## src/rtl/uart_tx_engine_pkg.sv

```systemverilog
// Shared types and limits for the UART transmit path.
package uart_types;

  localparam int unsigned DATA_BITS_MIN = 5;
  localparam int unsigned DATA_BITS_MAX = 9;

  typedef enum logic [2:0] {
    IDLE,
    START_BIT,
    DATA_BITS,
    PARITY_BIT,
    STOP_BIT
  } uart_tx_state_t;

  typedef enum logic [1:0] {
    PAR_NONE = 2'd0,
    PAR_EVEN = 2'd1,
    PAR_ODD  = 2'd2
  } uart_parity_t;

  // The reserved encoding 3 behaves exactly like "no parity".
  function automatic uart_parity_t decode_parity(input logic [1:0] mode);
    case (mode)
      2'd1:    return PAR_EVEN;
      2'd2:    return PAR_ODD;
      default: return PAR_NONE;
    endcase
  endfunction

endpackage

```

## src/rtl/uart_tx_fsm_gen.sv

```systemverilog
// Frame sequencer: state register, data-bit and stop-bit counters.
module uart_tx_fsm_gen
  import uart_types::*;
#(
  parameter int unsigned DATA_BITS = 8
) (
  input  logic           clk,
  input  logic           rst_n,
  input  logic           baud_tick_i,
  input  logic           accept_i,
  input  logic           parity_en_i,
  input  logic           stop2_i,
  output uart_tx_state_t state_o,
  output uart_tx_state_t state_d_o,
  output logic           shift_en_o,
  output logic           tx_done_o
);

  localparam int unsigned         CNT_W    = $clog2(DATA_BITS);
  localparam logic [CNT_W-1:0]    LAST_BIT = CNT_W'(DATA_BITS - 1);

  uart_tx_state_t   state_q, state_d;
  logic [CNT_W-1:0] bit_cnt_q, bit_cnt_d;
  logic             stop_cnt_q, stop_cnt_d;
  logic             done_q, done_d;

  // Next-state logic; everything except the accept step waits for a baud tick.
  always_comb begin
    state_d    = state_q;
    bit_cnt_d  = bit_cnt_q;
    stop_cnt_d = stop_cnt_q;
    shift_en_o = 1'b0;
    done_d     = 1'b0;
    unique case (state_q)
      IDLE: begin
        if (accept_i) state_d = START_BIT;
      end
      START_BIT: begin
        if (baud_tick_i) begin
          state_d   = uart_types::DATA_BITS;
          bit_cnt_d = '0;
        end
      end
      uart_types::DATA_BITS: begin
        if (baud_tick_i) begin
          if (bit_cnt_q == LAST_BIT) begin
            state_d    = parity_en_i ? PARITY_BIT : STOP_BIT;
            stop_cnt_d = 1'b0;
          end else begin
            shift_en_o = 1'b1;
            bit_cnt_d  = bit_cnt_q + 1'b1;
          end
        end
      end
      PARITY_BIT: begin
        if (baud_tick_i) begin
          state_d    = STOP_BIT;
          stop_cnt_d = 1'b0;
        end
      end
      STOP_BIT: begin
        if (baud_tick_i) begin
          if (stop2_i && !stop_cnt_q) begin
            stop_cnt_d = 1'b1;
          end else begin
            state_d    = IDLE;
            stop_cnt_d = 1'b0;
            done_d     = 1'b1;
          end
        end
      end
      default: state_d = IDLE;
    endcase
  end

  // Sequencer state and the registered completion pulse.
  always_ff @(posedge clk or negedge rst_n) begin
    if (!rst_n) begin
      state_q    <= IDLE;
      bit_cnt_q  <= '0;
      stop_cnt_q <= 1'b0;
      done_q     <= 1'b0;
    end else begin
      state_q    <= state_d;
      bit_cnt_q  <= bit_cnt_d;
      stop_cnt_q <= stop_cnt_d;
      done_q     <= done_d;
    end
  end

  assign state_o   = state_q;
  assign state_d_o = state_d;
  assign tx_done_o = done_q;

endmodule

```

## src/rtl/uart_tx_engine.sv

```systemverilog
// Parametrised UART transmitter: handshake, shift register, parity and line driver.
module uart_tx_engine
  import uart_types::*;
#(
  parameter int unsigned DATA_BITS  = 8,
  parameter logic        IDLE_LEVEL = 1'b1
) (
  input  logic                 clk,
  input  logic                 rst_n,
  input  logic                 baud_tick,
  input  logic [DATA_BITS-1:0] tx_data,
  input  logic                 tx_valid,
  output logic                 tx_ready,
  input  logic [1:0]           parity_mode,
  input  logic                 stop2,
  output logic                 txd,
  output logic                 tx_busy,
  output logic                 tx_done,
  output uart_tx_state_t       state
);

  if (DATA_BITS < DATA_BITS_MIN || DATA_BITS > DATA_BITS_MAX) begin : g_bad_width
    $error("uart_tx_engine: DATA_BITS must lie in 5..9");
  end

  uart_tx_state_t       state_d;
  logic                 shift_en;
  logic                 accept;
  uart_parity_t         par_sel;
  logic [DATA_BITS-1:0] shift_q, shift_d;
  logic                 par_q, par_d;
  logic                 parity_en_q, parity_en_d;
  logic                 stop2_q, stop2_d;
  logic                 txd_q, txd_d;

  assign accept  = tx_valid && tx_ready;
  assign par_sel = decode_parity(parity_mode);

  uart_tx_fsm_gen #(
    .DATA_BITS (DATA_BITS)
  ) u_fsm (
    .clk         (clk),
    .rst_n       (rst_n),
    .baud_tick_i (baud_tick),
    .accept_i    (accept),
    .parity_en_i (parity_en_q),
    .stop2_i     (stop2_q),
    .state_o     (state),
    .state_d_o   (state_d),
    .shift_en_o  (shift_en),
    .tx_done_o   (tx_done)
  );

  // Latch payload and frame config on accept; shift while data bits go out.
  // txd is derived from the next state so the line changes on the same edge as the FSM.
  always_comb begin
    shift_d     = shift_q;
    par_d       = par_q;
    parity_en_d = parity_en_q;
    stop2_d     = stop2_q;
    if (accept) begin
      shift_d     = tx_data;
      par_d       = (par_sel == PAR_ODD) ? ~(^tx_data) : (^tx_data);
      parity_en_d = (par_sel != PAR_NONE);
      stop2_d     = stop2;
    end else if (shift_en) begin
      shift_d = shift_q >> 1;
    end
    unique case (state_d)
      START_BIT:             txd_d = 1'b0;
      uart_types::DATA_BITS: txd_d = shift_d[0];
      PARITY_BIT:            txd_d = par_q;
      default:               txd_d = IDLE_LEVEL;
    endcase
  end

  // Datapath registers; txd falls back to the idle level the moment reset asserts.
  always_ff @(posedge clk or negedge rst_n) begin
    if (!rst_n) begin
      shift_q     <= '0;
      par_q       <= 1'b0;
      parity_en_q <= 1'b0;
      stop2_q     <= 1'b0;
      txd_q       <= IDLE_LEVEL;
    end else begin
      shift_q     <= shift_d;
      par_q       <= par_d;
      parity_en_q <= parity_en_d;
      stop2_q     <= stop2_d;
      txd_q       <= txd_d;
    end
  end

  assign txd      = txd_q;
  assign tx_ready = (state == IDLE);
  assign tx_busy  = (state != IDLE);

endmodule

```

## config.mk

```make
export PLATFORM = asap7
export DESIGN_NAME = uart_tx_engine
export DESIGN_NICKNAME = d
export VERILOG_FILES = /design/src/rtl/uart_tx_engine_pkg.sv /design/src/rtl/uart_tx_fsm_gen.sv /design/src/rtl/uart_tx_engine.sv
export SDC_FILE = /design/constraint.sdc
export NUM_CORES = 1
export LEC_CHECK = 0
export ABC_CLOCK_PERIOD_IN_PS = 310
export BUFFER_PORTS_ARGS = -buffer_cell BUFx2_ASAP7_75t_R
export CORE_AREA = 2.5 2.5 9.5 9.7
export CORNER = TC
export CTS_CLUSTER_SIZE = 12
export DETAILED_ROUTE_END_ITERATION = 12
export DIE_AREA = 0 0 12 12.2
export HOLD_SLACK_MARGIN = 2.0
export PLACE_DENSITY = 0.68
export SETUP_SLACK_MARGIN = 20.0
export SYNTH_ARGS = -nofsm -noshare
export SYNTH_HDL_FRONTEND = slang
export SYNTH_SLANG_ARGS = --single-unit
```

## constraint.sdc

```tcl
# times in ps, capacitances in fF
create_clock -name clk -period 310 [get_ports clk]
set_input_delay 31 -clock clk [delete_from_list [all_inputs] [get_ports clk]]
set_output_delay 31 -clock clk [all_outputs]
set_load 0.5 [all_outputs]
```

==> results of run 1 <==
-- how the worst max path moves through the flow --
stage                        from          to  slack (ps)  cells past startpoint
2_1_floorplan  u_fsm.bit_cnt_q[1]         txd          58                      5
3_3_place_gp   u_fsm.bit_cnt_q[1]         txd          43                      5
3_5_place_dp   u_fsm.bit_cnt_q[1]         txd          40                      5
4_1_cts          u_fsm.state_o[2]  shift_q[1]          41                      5
5_1_grt        u_fsm.bit_cnt_q[1]         txd          35                      5
6_report         u_fsm.state_o[2]  shift_q[1]          40                      5
-- placed cells by master (no fill, tap or decap) --
master and count:
TIEHIx1 20, AOI22x1 1, AO32x1 2, AOI21x1 3
AND2x4 1, AND3x1 4, INVx2 1, OA211x2 2
AND4x2 3, BUFx3 1, AND3x2 1, NAND3x1 1
AO21x1 7, NOR2x1 9, AND4x1 2, DFFASRHQNx1 20
OR2x2 2, XOR2x2 3, AO221x2 8, OR3x2 1
AND2x2 8, OR3x1 2, OA21x2 1, BUFx8 1
XNOR2x2 6, NAND2x1 7, OAI21x1 4, INVx1 18
BUFx2 25
-- repair_timing --
item / CTS / global route
endpoints found under the hold margin: 20 / 0
hold buffers: 1 / 0
setup buffers: 0 / 0
-- worst max-delay path: stages, from the launching register on --
cell and delay, ps:
DFFASRHQNx1 91, AND2x2 36, AND4x2 49, OR2x2 39
NOR2x1 15, AO221x2 36
-- final cells by class --
type / instances / area share
Clock buffer: 4 / 0.0182
Inverter: 19 / 0.0392
Multi-Input combinational cell: 78 / 0.405
Sequential cell: 20 / 0.351
Tap cell: 50 / 0.0676
Tie cell: 20 / 0.0405
Timing Repair Buffer: 23 / 0.0784
-- metal layers --
layer | up-vias | part of all wire
M1 | 475 | -
M2 | 678 | 0.40
M3 | 55 | 0.47
M4 | 14 | 0.090
M5 | 0 | 0.042
M6 | 0 | 0
M7 | - | 0
-- cells by family after synthesis --
| kind of cell | Yosys count | synth area share |
|---|---|---|
| AO/OA/AOI/OAI | 28 | 0.192 |
| XOR/XNOR | 9 | 0.0808 |
| buffers and inverters | 24 | 0.0841 |
| flip-flops | 20 | 0.424 |
| other | 1 | 0.00245 |
| AND/OR/NAND/NOR | 41 | 0.216 |
-- state kept, by name, summed over array words and instances, names as in the netlist --
register and count:
shift_q 8, stop2_q 1, parity_en_q 1, u_fsm.stop_cnt_q 1
par_q 1, u_fsm.tx_done_o 1, u_fsm.state_o 3, txd 1
u_fsm.bit_cnt_q 3
-- through the flow --
step           worst slack [ps]  instance area (µm²)
2_1_floorplan              58.0                 18.7
3_3_place_gp               42.9                 21.1
3_5_place_dp               40.3                 21.1
4_1_cts                    41.3                 21.6
5_1_grt                    34.5                 21.6
6_report                   40.3                 21.6
-- report_power, final --
| part | switching [mW] | internal (mW) |
|---|---|---|
| logic | 0.102 | 0.114 |
| clock network | 0.0246 | 0.0208 |
| registers | 0.0354 | 0.123 |
==> flow_summary.json, run 1 <==
{
  "status": "finished, final reports clean",
  "start_util": 0.383,
  "tightest_slew_ps": 93.8,
  "final_hold_viol_count": 0,
  "yosys-top-cells-count": "20 x DFFASRHQNx1, 18 x INVx1, 9 x NOR2x1",
  "fin_util": 0.463,
  "multi_input_comb_area_um2": 8.73,
  "critPathArrivalTime_ps": 315,
  "synth_ff_type": "DFFASRHQNx1",
  "peakVddDrop_v": 0.00349,
  "slew_headroom": 0.707,
  "coreArea_um2": 46.7,
  "dp.cells": 209,
  "fill_cells": 251,
  "firstDrtPassIters": 4,
  "cts.sinks": 20,
  "cp-end-kind": "register",
  "yosys.area.top_type_share": 0.424,
  "synthArstFlopShare": 1.00,
  "m3_usage": 0.0563,
  "grt_pass1_wl_um": 567,
  "syn_area_per_cell_um2": 0.145,
  "dieArea_um2": 146,
  "drc": 0,
  "wl_m3_um": 165,
  "synth_seq_area_share": 0.424,
  "whs_ps": 1.31,
  "grt_max_degree": 21,
  "power_mw": 0.420,
  "die_y_um": 12.2,
  "cellPowerDensity_nw_per_um2": 19500,
  "finalSetupViolCount": 0,
  "busiest_layer": "M2",
  "dp_hpwl_um": 286,
  "drt-total-wl_um": 354,
  "reg2reg_from": "u_fsm.state_o[2]",
  "area_growth_pct": 20.8,
  "worstSetupPathType": "reg2reg",
  "path_clk_slew_ps": 36,
  "tns_ps": 0,
  "hold_path.class": "in2async",
  "drtIter0Drc": 56,
  "final_max_slew_viol_count": 0,
  "yosysMostFrequentCell": "DFFASRHQNx1",
  "cts_root_buf": "BUFx2",
  "synth_area_leader_cell": "DFFASRHQNx1",
  "critPathRequiredTime_ps": 355,
  "rows": 25,
  "syn_inst": 123,
  "drive_gt1_frac": 0.390,
  "final-seq-area_um2": 7.58,
  "ff2ff_setup_slack_ps": 40,
  "yosys_warnings": 1,
  "overflow": 0,
  "wl_per_cell_um": 1.65,
  "cts_htree_levels": 1,
  "grt_pass1_vias": 1188,
  "port_buffers": 21,
  "cellLeakagePower_nw": 13.2,
  "period_needed_ps": 270,
  "path_max_fanout": 9,
  "use_m4": 0.0160,
  "grt_use_total": 0.0296,
  "finalCritPeriodShare": 0.870,
  "io_pins": 22,
  "cts_resized": 0,
  "m2_usage": 0.0612,
  "drt-m2-wl_um": 140,
  "clkLatencyLatePin_ps": 48,
  "cts_buffers": 3,
  "clock_path_buffers": 2,
  "wl_m4_um": 32,
  "die_w_um": 12,
  "rsz0062_at_grt": "false",
  "ant_nets": 0,
  "fmax_mhz": 3710,
  "tritoncts": "built",
  "drv_cap": 0,
  "nNetsFinal": 180,
  "n_antenna_cell": 0,
  "reg2reg_to": "shift_q[1]",
  "vias_per_cell": 5.71,
  "routabilityCongestion": 0.523,
  "reg2reg_depth": 5,
  "synth_cell_types": 28,
  "final_cells": 214,
  "via_count": 1222,
  "worstSetupStartpointType": "register",
  "syn-cell-area_um2": 17.9,
  "synth_area_leaders": "DFFASRHQNx1 42%, AO221x2 7.2%, XNOR2x2 5.4%",
  "clock_skew_ps": 3.85,
  "synth_seq_cells": 20
}
No activity file was read; power rests on OpenSTA's default activity.
==> run 2, diff against run 1 <==
PLACE_DENSITY = default   (was 0.68)
==> flow_summary.json, run 2 (synthesized netlist as in run 1, its figures left out) <==
{
  "wl_per_cell_um": 1.60,
  "clock_path_buffers": 2,
  "worstSetupStartpointType": "register",
  "crit_family": "simple AND/OR/NAND/NOR gates",
  "final_cell_mix": "25 x BUFx2, 20 x DFFASRHQNx1, 20 x TIEHIx1",
  "routabilityCongestion": 0.533,
  "critPathArrivalTime_ps": 293,
  "final_max_slew_viol_count": 0,
  "finalSetupViolCount": 0,
  "grt_max_degree": 21,
  "grt_use_total": 0.0286,
  "largest_reg_flops": 8,
  "area_growth_pct": 20.3,
  "port_buffers": 21,
  "finalCritPeriodShare": 0.857,
  "cts_root_buf": "BUFx2",
  "cts_buffers": 3,
  "layout_commonest_cell": "BUFx2",
  "tritoncts": "built",
  "cts_setup_buffers": 0,
  "drc": 0,
  "period_needed_ps": 266,
  "io_pins": 22,
  "peakVddDrop_v": 0.00363,
  "m2_usage": 0.0580,
  "die_w_um": 12,
  "busiest_layer": "M2",
  "wl_m4_um": 29,
  "cellLeakagePower_nw": 13.1,
  "wl_m3_um": 151,
  "ant_nets": 0,
  "cts_resized": 0,
  "m3_usage": 0.0524,
  "drv_cap": 0,
  "clkLatencyLatePin_ps": 46,
  "die_y_um": 12.2,
  "fmax_mhz": 3770,
  "hold_buffers": 1,
  "n_antenna_cell": 0,
  "crit_chain": "OR3x2 > AND4x2 > AND2x2 > AO221x2 > AOI22x1",
  "clock_skew_ps": 3.42,
  "grt_pass1_vias": 1154,
  "worstSetupPathType": "reg2reg",
  "drt-total-wl_um": 343,
  "crit_buf_inv": 0,
  "tns_ps": 0,
  "drt-m2-wl_um": 136,
  "cp-end-kind": "register",
  "firstDrtPassIters": 4,
  "drive_gt1_frac": 0.390,
  "vias_per_cell": 5.70,
  "tightest_slew_ps": 89.6,
  "largest-register": "shift_q",
  "cts_htree_levels": 1,
  "nNetsFinal": 181,
  "path_max_fanout": 8,
  "drtIter0Drc": 65,
  "via_count": 1219,
  "use_m4": 0.0157,
  "whs_ps": 6.09,
  "cts.sinks": 20,
  "dieArea_um2": 146,
  "grt_pass1_wl_um": 545,
  "dp_hpwl_um": 281,
  "final_hold_viol_count": 0,
  "slowest_stage": "DFFASRHQNx1",
  "cellPowerDensity_nw_per_um2": 19000,
  "critPathRequiredTime_ps": 338,
  "status": "finished, final reports clean",
  "max_stage_delay_ps": 82,
  "overflow": 0,
  "slew_headroom": 0.720,
  "rsz0062_at_grt": "false",
  "rows": 25,
  "power_mw": 0.408,
  "coreArea_um2": 46.7,
  "path_clk_slew_ps": 32,
  "hold_path.class": "in2async",
  "start_util": 0.383
}
==> run 2: changes by cell type in the layout (fill, tap and decap cells not counted) <==
cell / delta
BUFx3: +1
BUFx8: -1
==> run 2: layout make-up <==
class	instances	area, µm²
repair buffers	24	1.78
fillers	234	25.2
flip-flops and latches	20	7.58
tie cells	20	0.875
multi-input cells	78	8.73
well taps	50	1.46
inverters	19	0.846
clock buffers	3	0.219
==> run 2: worst paths after layout <==
kind / from / end / slack [ps] / cells past startpoint
max: u_fsm.bit_cnt_q[1] / txd / 44 / 5
min: rst_n / u_fsm.bit_cnt_q[2] / 6 / 2
max reg2reg: u_fsm.bit_cnt_q[1] / txd / 44 / 5
min reg2reg: u_fsm.bit_cnt_q[2] / u_fsm.bit_cnt_q[2] / 65 / 1
max in group asynchronous: rst_n / txd / 256 / 2
min in group clk: tx_data[7] / shift_q[7] / 7 / 2
==> run 2: worst register-to-register path: cells and delay by family, from the launching register on <==
kind / cells / stage delay [ps]
AO/OA/AOI/OAI: 2 / 53
AND/OR/NAND/NOR: 3 / 113
flip-flops: 1 / 82
==> run 2: through the flow <==
| step | area [µm²] | setup slack (ps) | instances | util |
|---|---|---|---|---|
| 2_1_floorplan | 18.7 | 58.0 | 142 | - |
| 3_3_place_gp | 21.2 | 49.1 | 210 | 0.454 |
| 3_5_place_dp | 21.2 | 45.4 | 210 | 0.454 |
| 4_1_cts | 21.5 | 44.5 | 214 | 0.461 |
| 5_1_grt | 21.5 | 37.0 | 214 | 0.461 |
| 6_report | 21.5 | 44.4 | 214 | 0.461 |
==> run 2: layer usage <==
| metal | up-vias | part of all wire |
|---|---|---|
| M3 | 62 | 0.44 |
| M2 | 663 | 0.40 |
| M1 | 476 | - |
| M6 | 0 | 0 |
| M7 | - | 0 |
| M4 | 18 | 0.085 |
| M5 | 0 | 0.073 |
==> run 2: power by group <==
group          total, mW  internal, mW  switching [mW]
Sequential         0.155         0.123          0.0315
Clock             0.0320        0.0101          0.0219
Combinational      0.222         0.117           0.105
==> run 3, diff against run 2 <==
ABC_AREA = 1   (was default)
CORE_AREA = 2.5 2.5 10 10.2   (was 2.5 2.5 9.5 9.7)
DIE_AREA = 0 0 12.5 12.7   (was 0 0 12 12.2)
==> flow_summary.json, run 3 <==
{
  "clock_skew_ps": 4.04,
  "cellPowerDensity_nw_per_um2": 17800,
  "drtIter0Drc": 41,
  "cts_buffers": 3,
  "finalSetupViolCount": 0,
  "worstSetupPathType": "reg2reg",
  "synth_cell_types": 30,
  "largest_reg_flops": 8,
  "tritoncts": "built",
  "die_w_um": 12.5,
  "stdcell_area_um2": 24.9,
  "clkLatencyLatePin_ps": 47,
  "critPathArrivalTime_ps": 303,
  "nNetsFinal": 208,
  "fmax_mhz": 3680,
  "multi_input_comb_area_um2": 11.0,
  "dp_hpwl_um": 314,
  "port_buffers": 21,
  "syn-cell-area_um2": 20.6,
  "cts_htree_levels": 1,
  "synth_ff_type": "DFFASRHQNx1",
  "cts_root_buf": "BUFx2",
  "drc": 0,
  "grt_use_total": 0.0298,
  "final-seq-area_um2": 7.58,
  "final_hold_viol_count": 0,
  "wl_m4_um": 41,
  "p_comb_frac": 0.551,
  "p_clk_frac": 0.100,
  "crit_buf_inv": 3,
  "drt-m2-wl_um": 146,
  "io_pins": 22,
  "via_count": 1302,
  "overflow": 0,
  "max_stage_delay_ps": 95,
  "layout_commonest_cell": "BUFx2",
  "hold_path.class": "in2async",
  "finalCritPeriodShare": 0.878,
  "grt_pass1_wl_um": 628,
  "whs_ps": 5.77,
  "synthArstFlopShare": 1.00,
  "area_growth_pct": 21.3,
  "seqPwrFrac": 0.349,
  "power_mw": 0.444,
  "path_max_fanout": 11,
  "path_clk_slew_ps": 34,
  "wl_per_cell_um": 1.52,
  "rows": 27,
  "die_y_um": 12.7,
  "cellLeakagePower_nw": 15.6,
  "fill_cells": 277,
  "rsz0062_at_grt": "false",
  "clock_path_buffers": 2,
  "grt_pass1_vias": 1329,
  "largest-register": "shift_q",
  "drv_cap": 0,
  "synth_area_leader_cell": "DFFASRHQNx1",
  "yosysMostFrequentCell": "INVx1",
  "tightest_slew_ps": 95.4,
  "synth_seq_area_share": 0.369,
  "final_cell_mix": "29 x BUFx2, 23 x INVx1, 20 x DFFASRHQNx1, 20 x TIEHIx1, 15 x NAND2x1",
  "dieArea_um2": 159,
  "slew_headroom": 0.702,
  "placed_cell_area_um2": 24.0,
  "firstDrtPassIters": 3,
  "coreArea_um2": 54.3,
  "drive_gt1_frac": 0.328,
  "wl_m3_um": 181,
  "cp-end-kind": "register",
  "period_needed_ps": 272,
  "crit_family": "flip-flops",
  "final_max_slew_viol_count": 0,
  "cts.sinks": 20,
  "switchingPower_mw": 0.199,
  "routabilityCongestion": 0.550,
  "swShare": 0.448,
  "start_util": 0.379,
  "yosys-top-cells-count": "23 x INVx1, 20 x DFFASRHQNx1, 15 x NAND2x1",
  "ant_nets": 0,
  "tns_ps": 0,
  "critPathRequiredTime_ps": 341,
  "crit_chain": "NAND3x2 > INVx6 > NAND2x2 > INVx4 > NOR2x1 > INVx2 > OAI21x1",
  "status": "finished, final reports clean",
  "vias_per_cell": 5.29,
  "yosys.area.top_type_share": 0.369,
  "yosys_warnings": 1,
  "syn_inst": 144,
  "slowest_stage": "DFFASRHQNx1",
  "cts_resized": 0,
  "synth_area_leaders": "DFFASRHQNx1 37%, XOR2x2 7.8%, NAND2x1 6.4%",
  "synth_seq_cells": 20,
  "intPower_mw": 0.245,
  "worstSetupStartpointType": "register",
  "peakVddDrop_v": 0.00325,
  "n_antenna_cell": 0,
  "drt-total-wl_um": 374,
  "syn_area_per_cell_um2": 0.143,
  "grt_max_degree": 21
}
[run 3: power by group through the flow]
stage	logic [mW]	clock network (mW)	registers, mW
6_report	0.245	0.0442	0.155
5_1_grt	0.261	0.0487	0.158
4_1_cts	0.239	0.0461	0.159
3_5_place_dp	0.237	0	0.162
3_3_place_gp	0.236	0	0.161
2_1_floorplan	0.221	0	0.150
[run 3: kinds of logic after synthesis]
family,Yosys count,share of synthesized area
simple gates,44,0.230
compound gates,34,0.196
buf+inv,31,0.0943
flops,20,0.369
xor+xnor,14,0.109
other cells,1,0.00213
[run 3: final timing paths]
check                                 startpoint          endpoint  slack, ps  cells past startpoint
worst min-delay path                       rst_n  u_fsm.state_o[2]          6                      2
worst max-delay path            u_fsm.state_o[2]        shift_q[4]         38                      7
worst max register to register  u_fsm.state_o[2]        shift_q[4]         38                      7
min in group clk                      tx_data[2]        shift_q[2]         12                      3
worst min register to register        shift_q[6]        shift_q[6]         54                      1
max in group asynchronous                  rst_n               txd        254                      2
[run 3: cell type report]
type                            instances  area share
Multi-Input combinational cell         92       0.441
Sequential cell                        20       0.304
Tie cell                               20      0.0351
Timing Repair Buffer                   28      0.0853
Tap cell                               54      0.0631
Inverter                               28      0.0555
Clock buffer                            4      0.0158
[run 3: timing repair]
item,CTS,global route
hold buffers,5,0
setup buffers,0,1
setup endpoints to repair,0,5
hold endpoints to repair,23,0
[run 3: through the flow]
step	setup WS, ps	std cells	util
after floorplan	66.1	163	-
after global routing	26.1	246	0.459
final	38.0	246	0.459
after detailed placement	30.5	236	0.443
after CTS	29.2	245	0.457
after global placement	34.2	236	0.443
[run 3: per-layer routing]
| metal | vias up | share of wire | GRT usage |
|---|---|---|---|
| M1 | 531 | - | - |
| M2 | 718 | 0.39 | 0.0622 |
| M3 | 48 | 0.48 | 0.0589 |
| M4 | 5 | 0.11 | 0.0181 |
| M5 | 0 | 0.013 | 0.00582 |
| M6 | 0 | 0 | 0 |
| M7 | - | 0 | 0 |
